--- src/rtl/lift_hall_dispatcher.sv ---
// Hall-call dispatcher: latches up/down hall requests per floor and hands
// each one to the cheapest in-service car through a valid/ready offer.
// Requests clear when any car serves them; assigned requests that go stale
// (timeout or car out of service) fall back to pending and are re-offered.
module lift_hall_dispatcher #(
   parameter int N_FLOORS = 12,
   parameter int N_LIFTS  = 3,
   parameter int TIMEOUT  = 64,
   parameter int FLR_W    = $clog2(N_FLOORS),
   parameter int LIFT_W   = (N_LIFTS > 1) ? $clog2(N_LIFTS) : 1
) (
   input  logic                       clk,
   input  logic                       reset,
   input  logic [N_FLOORS-1:0]        up_rqst,
   input  logic [N_FLOORS-1:0]        dn_rqst,
   input  logic [N_LIFTS*FLR_W-1:0]   car_floor,
   input  logic [N_LIFTS-1:0]         car_direction,
   input  logic [N_LIFTS-1:0]         car_motion,
   input  logic [N_LIFTS-1:0]         car_door_open,
   input  logic [N_LIFTS-1:0]         car_avail,
   output logic                       assign_valid,
   input  logic                       assign_ready,
   output logic [LIFT_W-1:0]          assign_car,
   output logic [FLR_W-1:0]           assign_floor,
   output logic                       assign_dir,
   output logic [N_FLOORS-1:0]        up_rqst_status,
   output logic [N_FLOORS-1:0]        dn_rqst_status
);

   localparam int N_SLOTS = 2 * N_FLOORS;
   localparam int SLOT_W  = $clog2(N_SLOTS);
   localparam int COST_W  = $clog2(2 * N_FLOORS) + 1;
   localparam int TMR_W   = $clog2(TIMEOUT + 1);

   localparam logic [1:0] S_IDLE  = 2'd0;
   localparam logic [1:0] S_EVAL  = 2'd1;
   localparam logic [1:0] S_OFFER = 2'd2;

   localparam logic [1:0] SL_EMPTY = 2'd0;
   localparam logic [1:0] SL_PEND  = 2'd1;
   localparam logic [1:0] SL_ASSN  = 2'd2;

   // The top floor has no up button and the ground floor no down button.
   localparam logic [N_FLOORS-1:0] UP_MASK = ~(N_FLOORS'(1) << (N_FLOORS - 1));
   localparam logic [N_FLOORS-1:0] DN_MASK = ~N_FLOORS'(1);

   logic [1:0]          state_q;
   logic [SLOT_W-1:0]   ptr_q;
   logic [SLOT_W-1:0]   cur_slot_q;
   logic [LIFT_W-1:0]   eval_idx_q;
   logic [COST_W-1:0]   best_cost_q;
   logic                found_q;
   logic [LIFT_W-1:0]   assign_car_q;
   logic [FLR_W-1:0]    assign_floor_q;
   logic                assign_dir_q;

   logic [N_SLOTS-1:0]  btn_w;
   logic [N_SLOTS-1:0]  clr_w;
   logic [1:0]          slot_state_w [N_SLOTS];
   logic [FLR_W-1:0]    car_floor_a [N_LIFTS];
   logic                handshake_w;

   logic                scan_found;
   logic [SLOT_W-1:0]   scan_idx;
   logic [FLR_W-1:0]    scan_flr;
   logic                scan_dir;

   logic [FLR_W-1:0]    cf_w;
   logic [FLR_W-1:0]    dist_w;
   logic                away_w;
   logic [COST_W-1:0]   cost_w;
   logic                better_w;
   logic                last_car_w;
   logic [SLOT_W-1:0]   next_slot_w;

   assign btn_w = {dn_rqst & DN_MASK, up_rqst & UP_MASK};

   genvar gi, gc;
   generate
      for (gi = 0; gi < N_LIFTS; gi++) begin : g_cfl
         assign car_floor_a[gi] = car_floor[gi*FLR_W +: FLR_W];
      end

      for (gi = 0; gi < N_SLOTS; gi++) begin : g_slot
         localparam int   FLR = (gi < N_FLOORS) ? gi : gi - N_FLOORS;
         localparam logic DIR = (gi < N_FLOORS) ? 1'b1 : 1'b0;
         logic [N_LIFTS-1:0] hit;
         logic [1:0]         st_q;
         logic [LIFT_W-1:0]  car_q;
         logic [TMR_W-1:0]   tmr_q;

         // Any car stopped here with doors open, heading the slot's way, serves it.
         for (gc = 0; gc < N_LIFTS; gc++) begin : g_hit
            assign hit[gc] = car_door_open[gc] && (car_floor_a[gc] == FLR_W'(FLR)) &&
                             (car_direction[gc] == DIR);
         end
         assign clr_w[gi]        = |hit;
         assign slot_state_w[gi] = st_q;

         // Slot lifecycle: clear beats handshake beats press / timeout / drop-out.
         always_ff @(posedge clk) begin
            if (reset) begin
               st_q  <= SL_EMPTY;
               car_q <= '0;
               tmr_q <= '0;
            end else if (clr_w[gi]) begin
               st_q  <= SL_EMPTY;
               tmr_q <= '0;
            end else if (handshake_w && (cur_slot_q == SLOT_W'(gi))) begin
               st_q  <= SL_ASSN;
               car_q <= assign_car_q;
               tmr_q <= '0;
            end else begin
               case (st_q)
                  SL_EMPTY: if (btn_w[gi]) st_q <= SL_PEND;
                  SL_ASSN: begin
                     if (!car_avail[car_q] || (tmr_q == TMR_W'(TIMEOUT - 1))) begin
                        st_q  <= SL_PEND;
                        tmr_q <= '0;
                     end else begin
                        tmr_q <= tmr_q + TMR_W'(1);
                     end
                  end
                  default: ;
               endcase
            end
         end

         if (gi < N_FLOORS) begin : g_up
            assign up_rqst_status[gi] = (st_q != SL_EMPTY);
         end else begin : g_dn
            assign dn_rqst_status[gi-N_FLOORS] = (st_q != SL_EMPTY);
         end
      end
   endgenerate

   // Round-robin search for the first pending slot at or after the pointer.
   always_comb begin
      int idx;
      idx        = 0;
      scan_found = 1'b0;
      scan_idx   = '0;
      for (int k = 0; k < N_SLOTS; k++) begin
         idx = int'(ptr_q) + k;
         if (idx >= N_SLOTS) idx = idx - N_SLOTS;
         if (!scan_found && (slot_state_w[SLOT_W'(idx)] == SL_PEND)) begin
            scan_found = 1'b1;
            scan_idx   = SLOT_W'(idx);
         end
      end
      if (scan_idx < SLOT_W'(N_FLOORS)) begin
         scan_flr = FLR_W'(scan_idx);
         scan_dir = 1'b1;
      end else begin
         scan_flr = FLR_W'(scan_idx - SLOT_W'(N_FLOORS));
         scan_dir = 1'b0;
      end
   end

   // Cost of the car under evaluation, using its live position and motion.
   always_comb begin
      cf_w = car_floor_a[eval_idx_q];
      if (cf_w > assign_floor_q) dist_w = cf_w - assign_floor_q;
      else                       dist_w = assign_floor_q - cf_w;
      away_w = car_motion[eval_idx_q] &&
               (( car_direction[eval_idx_q] && (assign_floor_q < cf_w)) ||
                (!car_direction[eval_idx_q] && (assign_floor_q > cf_w)));
      cost_w   = COST_W'(dist_w) + (away_w ? COST_W'(N_FLOORS) : COST_W'(0));
      better_w = car_avail[eval_idx_q] && (!found_q || (cost_w < best_cost_q));
   end

   assign last_car_w  = (eval_idx_q == LIFT_W'(N_LIFTS - 1));
   assign next_slot_w = (cur_slot_q == SLOT_W'(N_SLOTS - 1)) ? '0 : cur_slot_q + SLOT_W'(1);
   assign handshake_w = (state_q == S_OFFER) && assign_ready && !clr_w[cur_slot_q];

   // Dispatch FSM: pick a pending slot, score every car, offer the winner.
   always_ff @(posedge clk) begin
      if (reset) begin
         state_q        <= S_IDLE;
         ptr_q          <= '0;
         cur_slot_q     <= '0;
         eval_idx_q     <= '0;
         best_cost_q    <= '0;
         found_q        <= 1'b0;
         assign_car_q   <= '0;
         assign_floor_q <= '0;
         assign_dir_q   <= 1'b0;
      end else begin
         case (state_q)
            S_IDLE: begin
               if (scan_found) begin
                  cur_slot_q     <= scan_idx;
                  assign_floor_q <= scan_flr;
                  assign_dir_q   <= scan_dir;
                  eval_idx_q     <= '0;
                  found_q        <= 1'b0;
                  state_q        <= S_EVAL;
               end
            end
            S_EVAL: begin
               if (clr_w[cur_slot_q] || (slot_state_w[cur_slot_q] != SL_PEND)) begin
                  // Served while being scored: nothing left to offer.
                  state_q <= S_IDLE;
               end else begin
                  if (better_w) begin
                     best_cost_q  <= cost_w;
                     assign_car_q <= eval_idx_q;
                  end
                  found_q <= found_q | car_avail[eval_idx_q];
                  if (last_car_w) begin
                     if (found_q || car_avail[eval_idx_q]) begin
                        state_q <= S_OFFER;
                     end else begin
                        state_q <= S_IDLE;
                        ptr_q   <= next_slot_w;
                     end
                  end else begin
                     eval_idx_q <= eval_idx_q + LIFT_W'(1);
                  end
               end
            end
            S_OFFER: begin
               if (clr_w[cur_slot_q] || (slot_state_w[cur_slot_q] != SL_PEND)) begin
                  state_q <= S_IDLE;
               end else if (assign_ready) begin
                  state_q <= S_IDLE;
                  ptr_q   <= next_slot_w;
               end
            end
            default: state_q <= S_IDLE;
         endcase
      end
   end

   assign assign_valid = (state_q == S_OFFER);
   assign assign_car   = assign_car_q;
   assign assign_floor = assign_floor_q;
   assign assign_dir   = assign_dir_q;

endmodule

--- config.mk ---
export PLATFORM = asap7
export DESIGN_NAME = lift_hall_dispatcher
export DESIGN_NICKNAME = d
export VERILOG_FILES = /design/src/rtl/lift_hall_dispatcher.sv
export SDC_FILE = /design/constraint.sdc
export NUM_CORES = 1
export LEC_CHECK = 0
export BUFFER_PORTS_ARGS = -buffer_cell BUFx4_ASAP7_75t_R
export CELL_PAD_IN_SITES_DETAIL_PLACEMENT = 1
export CELL_PAD_IN_SITES_GLOBAL_PLACEMENT = 1
export CORE_ASPECT_RATIO = 0.6
export CORE_MARGIN = 1
export CORE_UTILIZATION = 45
export CORNER = BC
export DETAILED_ROUTE_END_ITERATION = 6
export GPL_TIMING_DRIVEN = 0
export PLACE_DENSITY_LB_ADDON = 0.1
export SYNTH_ARGS = -nofsm -noshare
export SYNTH_HDL_FRONTEND = slang
export SYNTH_SLANG_ARGS = --single-unit
--- constraint.sdc ---
# times in ps, capacitances in fF
create_clock -name clk -period 480 [get_ports clk]
set_input_delay 48 -clock clk [delete_from_list [all_inputs] [get_ports clk]]
set_output_delay 48 -clock clk [all_outputs]
set_load 2 [all_outputs]
## Word-level counts from Yosys, hierarchy flattened

Index checks and enable logic that the tools add are counted.

| word-level totals | value |
|---|---|
| register bits after elaboration | 292 |
| output and inout bits | 32 |
| logic and storage cells | 1,386 |

| cells by class | value |
|---|---|
| add/sub/neg operators | 77 |
| order comparisons | 81 |
| equality and inequality tests | 229 |
| multiplexer cells | 349 |
| bitwise operators | 55 |
| reductions and logical operators | 490 |

Operator list:

| cell | count |
|---|---|
| two-way mux 5 bit | 54 |
| two-way mux 2 bit | 131 |
| binary-select mux 2 bit (select 5 bit) | 25 |
| adder 7 x 1 -> 7 bit, second input constant | 24 |
| == test 7 x 6 -> 1 bit, second input constant | 24 |
| two-way mux 7 bit | 24 |
| logical AND 1 bit | 161 |
| greater-or-equal comparator 5 x 6 -> 1 bit, second input constant | 24 |
| AND reduction 3 bit | 47 |
| greater-or-equal comparator 6 x 5 -> 1 bit, second input constant | 23 |
| inequality test 3 bit, second input constant | 45 |
| NOT 5 bit | 24 |
| OR reduction 5 bit | 24 |
| subtractor 5 bit, second input constant | 24 |
| nonzero test 2 bit | 52 |
| inequality test 2 bit, second input constant | 50 |
| OR reduction 4 bit | 24 |
| case mux 2 bit (2 select lines) | 23 |
| < comparator 2 x 3 -> 1 bit, second input constant | 25 |
| OR reduction 3 bit | 24 |
| nonzero test 3 bit | 22 |
| AND reduction 2 bit | 29 |
| two-way mux 1 bit | 55 |
| binary-select mux 1 bit (select 2 bit) | 27 |
| 48 further kinds | 296 |

## Logic depth before layout (Yosys ltp)

Gate-level depths: netlist of the first run.

| logic depth | value |
|---|---|
| word-level depth | 79 |
| mapped depth | 19 |
| gate-level depth less buffers | 14 |

## Worst setup path before layout of the first run

OpenSTA, ideal clock, no wires.

| path | value |
|---|---|
| path type | flip-flop to flip-flop |
| from | register ptr_q[2] |
| to | register cur_slot_q[3] |
| arrival time | 449.7 ps |
| required time | 464.7 ps |
| slack | 15.1 ps |
| cell stages (with the launch flop) | 19 |
| buffers on the path | 4 |
| period minus slack after synthesis | 464.9 ps |
| cells stage by stage | DFFHQNx1 BUFx6f XNOR2x1 BUFx3 OA211x2 AO33x2 OR2x2 AO222x2 OR5x1 BUFx3 OR4x1 OR4x2 BUFx6f OR5x1 OA21x2 OA211x2 AO21x2 NAND2x1 OA211x2 |

| between the ends | value |
|---|---|
| word-level cells in the longest chain between the ends | 78 |

RTL lines:

| element | RTL line | source |
|---|---|---|
| start, declared | 48 | `logic [SLOT_W-1:0] ptr_q;` |
| start signal, assigned | 215 | `ptr_q <= next_slot_w;` |
| start signal, assigned | 227 | `ptr_q <= next_slot_w;` |
| branches (longest 78 deep; another with adder 5 x 1 -> 6 bit) | - |  |
| end signal, assigned | 192 | `cur_slot_q <= scan_idx;` |
| end, declared | 49 | `logic [SLOT_W-1:0] cur_slot_q;` |

Several ways; the timed one is not identified. The select of a mux whose other input is x is not followed.
A chain may end at the register's enable or synchronous reset.

## Final worst setup path of the first run

| path | value |
|---|---|
| from | register ptr_q[1] |
| to | register assign_floor_q[2], in the netlist assign_floor[2] |

| between the ends | value |
|---|---|
| word-level cells in the longest chain between the ends | 79 |

RTL lines:

| element | RTL line | source |
|---|---|---|
| branches (longest 79 deep; another with adder 5 x 1 -> 6 bit) | - |  |
| end signal, assigned | 193 | `assign_floor_q <= scan_flr;` |
| end, declared | 54 | `logic [FLR_W-1:0] assign_floor_q;` |

Several ways; the timed one is not identified. The select of a mux whose other input is x is not followed.

==> results of run 1 <==
[layout make-up]
| class | count | area (um2) |
|---|---|---|
| Sequential cell | 289 | 84.3 |
| Clock inverter | 6 | 0.627 |
| Clock buffer | 22 | 5.83 |
| Tap cell | 188 | 5.48 |
| Multi-Input combinational cell | 2049 | 208 |
| Buffer | 159 | 13.9 |
| Inverter | 203 | 9.00 |
| Timing Repair Buffer | 94 | 9.27 |
| Fill cell | 4766 | 352 |
[worst max-delay path, cell delays in order (launching register included)]
cell      delay (ps)
DFFHQNx1          39
BUFx6f            20
BUFx12f           17
BUFx12f           14
AND2x4            17
AO21x1            19
AO33x2            34
OA211x2           24
OR4x1             33
AO221x2           31
OR4x2             35
OR4x2             41
BUFx2             25
NOR3x1            15
NAND2x1            8
OA211x2           30
NAND3x2           22
BUFx3             20
OAI21x1            7
OA21x2            18
[synthesized netlist by cell type, drive strengths merged, types with 15 or more instances]
cell type	instances
AO22	19
OA22	16
NOR3	16
AO21	206
OR2	82
AOI221	15
DFFHQN	289
OA21	110
INV	203
XOR2	38
XNOR2	21
OA211	159
NAND2	272
BUF	160
NOR2	98
AO32	19
AND4	22
OR4	50
AO221	18
AND3	266
OAI21	63
OR3	246
AND2	168
AO33	17
AOI21	41
AOI211	15
[sequential cells by signal, indices dropped and copies added, names as in the netlist]
signal        cells
ptr_q             5
cur_slot_q        5
g_slot.st_q      48
best_cost_q       5
eval_idx_q        2
found_q           1
g_slot.tmr_q    168
state_q           2
g_slot.car_q     48
assign_floor      2
assign_dir        1
assign_car        2
[where the power goes]
group | switching [mW] | internal [mW]
Clock | 0.346 | 0.348
Combinational | 0.434 | 0.321
Sequential | 0.0162 | 0.927
Total | 0.795 | 1.60
[metal layers]
layer	vias to the layer above	wire length [um]
M5	33	131
M3	2524	4490
M7	-	0
M1	9874	-
M6	0	50
M2	15400	4110
M4	241	2130
[timing repair]
action                                  4_1_cts  5_1_grt
setup buffers                                15        4
endpoints found under the setup margin       13        8
hold endpoints to repair                      1        1
hold buffers                                  1        1
pin swaps                                    16       12
resized for setup                            79       10
gates cloned                                  3        0
[worst paths after layout]
check | end | slack, ps
max | assign_floor[2]$_SDFFE_PP0P_ | -8
min | g_slot[23].st_q[0]$_SDFFE_PP0P_ | 3
max reg2reg | assign_floor[2]$_SDFFE_PP0P_ | -8
min reg2reg | g_slot[14].tmr_q[6]$_SDFFE_PP0P_ | 41
[through the flow]
step                      TNS [ps]  instance area, um2  hold slack, ps
final                        -24.3                 336            3.35
after global routing         -37.2                 336            1.92
after CTS                    -1.86                 336            1.39
after detailed placement      -454                 325            40.7
after global placement        -427                 325            40.3
after floorplan                  0                 312            39.4
[logic make-up (layout without fill, tap and decap cells)]
kind of cell             Yosys count  in the layout  share of synthesized area (%)
AO/OA/AOI/OAI                    734            734                           26.9
XOR/XNOR                          59             59                           3.04
adder cells (fa/ha/maj)            4              4                          0.168
buffers and inverters            363            484                           6.72
flip-flops                       289            289                           27.0
AND/OR/NAND/NOR                 1251           1252                           36.2
==> results.yml, run 1 <==
finish:
  drive_above_1_share_pct: 33.3
  finalNetCount: 2863
  synthToLayoutAreaGrowth_pct: 7.66
  final_cell_count_no_fill: 3010
  final_util_pct: 48.9
  layout_commonest_cell: "DFFHQNx1"
  diodes: 0
  final_cell_mix: "DFFHQNx1 (289), NAND2x1 (270), AND3x1 (264), OR3x1 (245), AO21x1 (201)"
drt:
  drc: 0
  ant_nets: 0
  drt-initial-drc-count: 830
  wl_per_cell_um: 3.62
  num_vias: 28100
  vias_per_cell: 9.33
  drt_wl_total_um: 10900
  drtPass1Iterations: 4
critical_path:
  cp.required_ps: 547
  worstSetupPathType: "reg -> reg"
  arrival_ps: 555
  cp-end-kind: "register"
  path_max_fanout: 10
  reg2reg_from: "ptr_q[1]$_SDFFE_PP0P_"
  rr_worst_depth: 19
  start_kind: "register"
  crit_start: "ptr_q[1]$_SDFFE_PP0P_"
status:
  status: "finished with violations"
  violations: "negative setup slack"
min_path:
  hold_depth: 2
  min-delay-start: "dn_rqst[11]"
  hp-class: "in -> reg"
sta:
  max_freq_mhz: 2050
  slew_headroom_pct: 77.4
  rsz0062_at_grt: "yes"
  fin_skew_ps: 7.41
  setup_viol: 4
  setup_ws_ps: -7.83
  min_period_ps: 488
  hold_violations: 0
  post-route-period-util_pct: 102
  slew_violations: 0
  tightest_slew_ps: 72.2
synthesis:
  seq_area_frac_synth_pct: 27.0
  netlist_top_cells_area: "DFFHQNx1 (27%), NAND2x1 (7.6%), AND3x1 (7.5%), OR3x1 (6.9%), OA211x2 (5.9%)"
  ys_types: 44
  synth.largest_area_cell: "DFFHQNx1"
  synth_area_um2: 312
  yosysTopAreaCellShare_pct: 27.0
  synth_seq_cells: 289
  synth_top_flop_cell: "DFFHQNx1"
  syn_area_per_cell_um2: 0.116
  syn-instance-count: 2700
  syn_nets: 2751
  synth_async_sr_flop_share_pct: 0
  ys_warn_count: 1
clock_tree:
  cts_tree: "built"
  htreeDepth: 1
  path_clk_slew_ps: 15
  cts.sinks: 289
  cts_buffers: 16
  clock_latency_ps: 72
  cts.path.max_buffers: 3
  clock-root-buffer: "BUFx8"
grt:
  grt_max_degree: 28
  use_m4_pct: 10.4
  m3_usage_pct: 27.0
  grt_pass1_vias: 24400
  grt_pass1_wl_um: 15400
  grt_use_m2_pct: 37.9
  grt_usage_pct: 15.6
  grt-busiest-layer: "M2"
  globalRouteOverflowTotal: 0
floorplan:
  dieWidth_um: 36.0
  dieArea_um2: 806
  die_y_um: 22.4
  num_rows: 75
  initial_utilization_pct: 45.4
  core_um2: 688
  boundaryPins: 83
place:
  gp_congestion: 0.684
  dpl_worst_slack_ps: -56.7
  placedCellCount: 2959
  dp_hpwl_um: 8700
  io_buffers: 71
power_and_ir_drop:
  p_total_mw: 2.39
  leakage_nw: 239
  power.density_nw_per_um2: 7120
  vdd_ir_drop_max_v: 0.00329
job:
  maxCapViolCount: 0
No activity file was read; power rests on OpenSTA's default activity.
==> run 2, diff against run 1 <==
- clock period: 480 -> 423 ps (I/O delays scaled with it)
==> run 2 against run 1 <==
Wire length rose by 0.32%; sequential power is 13% higher; power increased by 14%; the run still ends with negative setup slack unresolved; global-route usage about the same; worst hold slack better by 2.1 ps; clock skew rose by 1.3 ps; largest cell class unchanged; critical path depth fell by 1; highest routed layer unchanged; clock-buffer cell count stayed put.
==> results.yml, run 2 (same netlist as run 1, synthesis figures left out) <==
status:
  status: "finished with violations"
  violations: "negative setup slack"
grt:
  m3_usage_pct: 26.8
  use_m4_pct: 9.73
  grt-busiest-layer: "M2"
  grt_usage_pct: 15.6
  grt_max_degree: 28
  grt_pass1_wl_um: 15300
  grt_use_m2_pct: 38.8
  globalRouteOverflowTotal: 0
  grt_pass1_vias: 24400
sta:
  post-route-period-util_pct: 116
  fin_skew_ps: 8.73
  min_period_ps: 492
  setup_tns_ps: -698
  tightest_slew_ps: 71.9
  hold_violations: 0
  slew_headroom_pct: 77.5
  rsz0062_at_grt: "yes"
  max_freq_mhz: 2030
  setup_ws_ps: -68.9
  slew_violations: 0
  fin_hold_ws_ps: 5.41
  setup_viol: 13
finish:
  final_cell_mix: "DFFHQNx1 (289), NAND2x1 (269), AND3x1 (265), OR3x1 (244), AO21x1 (199)"
  largest_register: "g_slot.tmr_q"
  drive_above_1_share_pct: 33.7
  layout_commonest_cell: "DFFHQNx1"
  diodes: 0
  reg_top3: "g_slot.tmr_q: 168 flops, g_slot.car_q: 48 flops, g_slot.st_q: 48 flops"
  finalNetCount: 2872
  largest_register_ffs: 168
  synthToLayoutAreaGrowth_pct: 8.20
critical_path:
  rr_worst_depth: 18
  slowest_delay_ps: 44
  crit_slowest_cell: "OR4x2"
  path_cells: "BUFx6f -> BUFx6f -> BUFx6f -> AND2x2 -> AO21x1 -> AO33x2 -> OA21x2 -> OR4x1 -> AO221x2 -> OR4x1 -> OR4x2 -> BUFx6f -> OR5x1 -> OA21x2 -> OA211x2 -> AO21x2 -> AND3x1 -> OA21x2"
  reg2reg_to: "assign_floor[2]$_SDFFE_PP0P_"
  arrival_ps: 557
  cpMostUsedCell: "BUFx6f"
  reg2reg_from: "ptr_q[1]$_SDFFE_PP0P_"
  cp.required_ps: 488
  r2r_slack_ps: -69
  worstSetupPathType: "reg -> reg"
  start_kind: "register"
  path_max_fanout: 10
  cp-end-kind: "register"
min_path:
  min-delay-start: "up_rqst[9]"
  hold_depth: 3
  hp-class: "in -> reg"
  hold_path_end: "g_slot[9].st_q[0]$_SDFFE_PP0P_"
place:
  gp_congestion: 0.678
  io_buffers: 71
  dp_hpwl_um: 8710
clock_tree:
  cts.path.max_buffers: 3
  path_clk_slew_ps: 16
  cts_tree: "built"
  htreeDepth: 1
  cts.sinks: 289
  clock-root-buffer: "BUFx8"
  cts_buffers: 16
  clock_latency_ps: 70
drt:
  num_vias: 28200
  drt-initial-drc-count: 732
  drc: 0
  vias_per_cell: 9.34
  wl_per_cell_um: 3.62
  drt_wl_total_um: 10900
  ant_nets: 0
  drtPass1Iterations: 6
floorplan:
  die_y_um: 22.4
  core_um2: 688
  dieWidth_um: 36.0
  initial_utilization_pct: 45.4
  dieArea_um2: 806
  num_rows: 75
  boundaryPins: 83
power_and_ir_drop:
  leakage_nw: 240
  power.density_nw_per_um2: 8090
  vdd_ir_drop_max_v: 0.00352
  p_total_mw: 2.73
job:
  maxCapViolCount: 0
==> run 2: stage by stage <==
step	setup slack [ps]	util (%)	cells	area, um2
after floorplan	-37.9	-	2700	313
after global placement	-111	47.3	2959	325
after detailed placement	-108	47.3	2959	325
after CTS	-59.9	48.9	3013	336
after global routing	-68.3	49.1	3019	338
final	-68.9	49.1	3019	338
==> run 2: worst max-delay path by stage <==
stage | depth (start not counted) | slack [ps] | endpoint | start
floorplan | 18 | -38 | assign_floor[3]$_SDFFE_PP0P_ | ptr_q[2]$_SDFFE_PP0P_
global placement | 17 | -111 | assign_floor[2]$_SDFFE_PP0P_ | ptr_q[1]$_SDFFE_PP0P_
detailed placement | 17 | -108 | assign_floor[3]$_SDFFE_PP0P_ | ptr_q[1]$_SDFFE_PP0P_
CTS | 18 | -60 | assign_floor[3]$_SDFFE_PP0P_ | ptr_q[1]$_SDFFE_PP0P_
global route | 17 | -68 | cur_slot_q[3]$_SDFFE_PP0P_ | ptr_q[1]$_SDFFE_PP0P_
finish | 18 | -69 | assign_floor[2]$_SDFFE_PP0P_ | ptr_q[1]$_SDFFE_PP0P_
==> run 2: power breakdown <==
part | switching, mW | internal, mW
sequential | 0.0179 | 1.05
clock | 0.391 | 0.392
combinational | 0.500 | 0.379
==> run 2: final cells by class <==
type                    instances  area (um2)
clock inverters                 6       0.991
fillers                      4786         350
well taps                     188        5.48
plain buffers                 158        13.6
repair buffers                105        10.8
multi-input cells            2048         208
inverters                     203        9.08
flip-flops and latches        289        84.3
clock buffers                  22        5.79
==> run 2: worst max-delay path: cells and delay by family, from the launching register on <==
family                 cells  cell delay, ps
buffers and inverters      4              81
AND/OR/NAND/NOR            6             175
flip-flops                 1              39
AO/OA/AOI/OAI              8             184
==> run 2: routing by layer <==
layer / vias up / wire [um]
M1: 9889 / -
M2: 15500 / 4240
M3: 2522 / 4440
M4: 234 / 2070
M5: 29 / 137
M6: 0 / 48
M7: - / 0
==> run 2: repair_timing <==
| item | in CTS | in global routing |
|---|---|---|
| hold buffers | 3 | 0 |
| setup buffers | 22 | 8 |
| setup endpoints to repair | 13 | 16 |
| hold endpoints to repair | 3 | 0 |
| pin swaps | 26 | 16 |
| gates resized for setup | 68 | 19 |
| cloned | 2 | 0 |
==> run 3, diff against run 2 <==
- BUFFER_PORTS_ARGS: -buffer_cell BUFx4_ASAP7_75t_R -> -buffer_cell BUFx2_ASAP7_75t_R
==> run 3 against run 2 <==
The run still ends with negative setup slack unresolved; non-clock buffer count increased by 20; combinational power down 0.9%; critical path depth decreased by 2; core utilization about the same; wire length barely moved; sequential power is essentially flat; cell count is 0.60% higher; setup slack got worse by 5.3 ps.
==> results.yml, run 3 (same netlist as run 1, synthesis figures left out) <==
floorplan:
  dieWidth_um: 36.0
  num_rows: 75
  boundaryPins: 83
  dieArea_um2: 806
  die_y_um: 22.4
  initial_utilization_pct: 45.4
  core_um2: 688
finish:
  seq_area_um2: 84.3
  reg_top3: "g_slot.tmr_q: 168 flops, g_slot.car_q: 48 flops, g_slot.st_q: 48 flops"
  final_cell_count_no_fill: 3037
  layout_commonest_cell: "DFFHQNx1"
  largest_register_ffs: 168
  finalNetCount: 2892
  largest_register: "g_slot.tmr_q"
  multiInputGateArea_um2: 208
  final.fill_count: 4829
  final_util_pct: 49.1
  drive_above_1_share_pct: 34.2
  final_cell_mix: "DFFHQNx1 (288), NAND2x1 (270), AND3x1 (264), OR3x1 (244), BUFx2 (220)"
  diodes: 0
  synthToLayoutAreaGrowth_pct: 8.15
  fin_area_um2: 338
clock_tree:
  cts_tree: "built"
  path_clk_slew_ps: 17
  htreeDepth: 1
  clock_latency_ps: 72
  cts.sinks: 289
  cts.path.max_buffers: 3
  clock-root-buffer: "BUFx8"
  cts_buffers: 16
critical_path:
  cp-end-kind: "register"
  path_max_fanout: 10
  worstSetupPathType: "reg -> reg"
  start_kind: "register"
  arrival_ps: 558
  cp.required_ps: 484
power_and_ir_drop:
  combPwrFrac_pct: 32.0
  p_int_mw: 1.83
  leakage_nw: 240
  power.share.clock_pct: 28.7
  vdd_ir_drop_max_v: 0.00425
  p_sw_share_pct: 33.0
  power.density_nw_per_um2: 8070
  seq_power_share_pct: 39.3
  p_switching_uw: 898
place:
  dpl_worst_slack_ps: -114
  gp_congestion: 0.679
  dp_hpwl_um: 8780
  placedCellCount: 2959
  place_area_um2: 323
  io_buffers: 71
drt:
  wl_per_cell_um: 3.60
  vias_per_cell: 9.29
  ant_nets: 0
  drt_wl_total_um: 10900
  drtPass1Iterations: 4
  m4WireLength_um: 2040
  routedLengthm2_um: 4240
  drt-initial-drc-count: 851
  drc: 0
  num_vias: 28200
  wl_m3_um: 4440
sta:
  rsz0062_at_grt: "yes"
  post-route-period-util_pct: 118
  slew_violations: 0
  slew_headroom_pct: 78.1
  max_freq_mhz: 2010
  setup_viol: 13
  setup_tns_ps: -751
  hold_violations: 0
  fin_skew_ps: 8.02
  min_period_ps: 497
  setup_ws_ps: -74.2
  tightest_slew_ps: 70.0
grt:
  grt_pass1_vias: 24600
  globalRouteOverflowTotal: 0
  grt_max_degree: 26
  grt_usage_pct: 15.5
  grt_pass1_wl_um: 15300
job:
  maxCapViolCount: 0
min_path:
  hp-class: "in -> reg"
status:
  status: "finished with violations"
  violations: "negative setup slack"
-- run 3: cell types whose count changed in the layout (fill, tap and decap cells not counted), moves of 3 or more --
cell and change:
AND2x2 -3, BUFx2 +89, AND2x4 +3, BUFx3 +3, BUFx4 -71, BUFx12f +4
BUFx4f -5
-- run 3: power groups by stage --
stage	registers (mW)	clock network, mW	logic [mW]
CTS	1.07	0.787	0.838
global route	1.07	0.814	0.892
detailed placement	1.11	0	0.816
finish	1.07	0.782	0.871
global placement	1.11	0	0.810
floorplan	1.10	0	0.660
-- run 3: critical path: stages, from the launching register on --
cell,delay (ps)
DFFHQNx2,55
BUFx2,26
BUFx4f,23
NOR2x2,18
AO33x2,36
OA211x2,23
OR4x1,30
AO221x2,33
OR4x1,36
OR4x2,45
BUFx6f,22
OR5x1,31
OA21x2,13
OA211x2,25
AO21x2,24
NAND2x1,11
OA211x2,20
-- run 3: timing repair --
item,in CTS,in global routing
setup endpoints to repair,13,15
resized for setup,64,35
hold buffers,18,0
hold endpoints to repair,18,0
cloned,1,2
pin swaps,13,8
setup buffers,17,14
-- run 3: path summary, 6_finish.rpt --
kind                                                       start                               end  slack [ps]  cells after the start
worst min register to register  g_slot[14].tmr_q[6]$_SDFFE_PP0P_  g_slot[14].tmr_q[6]$_SDFFE_PP0P_          41                      2
worst max-delay path                       ptr_q[0]$_SDFFE_PP0P_        cur_slot_q[3]$_SDFFE_PP0P_         -74                     16
worst min-delay path                                  dn_rqst[9]   g_slot[21].st_q[0]$_SDFFE_PP0P_           3                      3
worst max register to register             ptr_q[0]$_SDFFE_PP0P_        cur_slot_q[3]$_SDFFE_PP0P_         -74                     16
-- run 3: area by class of cell --
| cell class | count | share of cell area, % |
|---|---|---|
| Sequential cell | 289 | 25.0 |
| Buffer | 160 | 4.33 |
| Tap cell | 188 | 1.62 |
| Clock buffer | 22 | 1.76 |
| Timing Repair Buffer | 123 | 2.89 |
| Clock inverter | 4 | 0.181 |
| Multi-Input combinational cell | 2048 | 61.6 |
| Inverter | 203 | 2.69 |
-- run 3: layer usage --
layer / global-route usage [%] / vias up / share of wire, %
M7: 0 / - / 0
M2: 38.7 / 15500 / 39
M6: 0.606 / 0 / 0.62
M5: 1.41 / 23 / 1.4
M3: 26.5 / 2517 / 41
M4: 9.29 / 212 / 19
M1: - / 9927 / -
-- run 3: per-stage QoR --
step	power [mW]	hold WS, ps
after floorplan	1.76	39.4
after global placement	1.92	40.4
after detailed placement	1.92	40.5
after CTS	2.70	1.09
after global routing	2.78	1.12
final	2.72	2.79
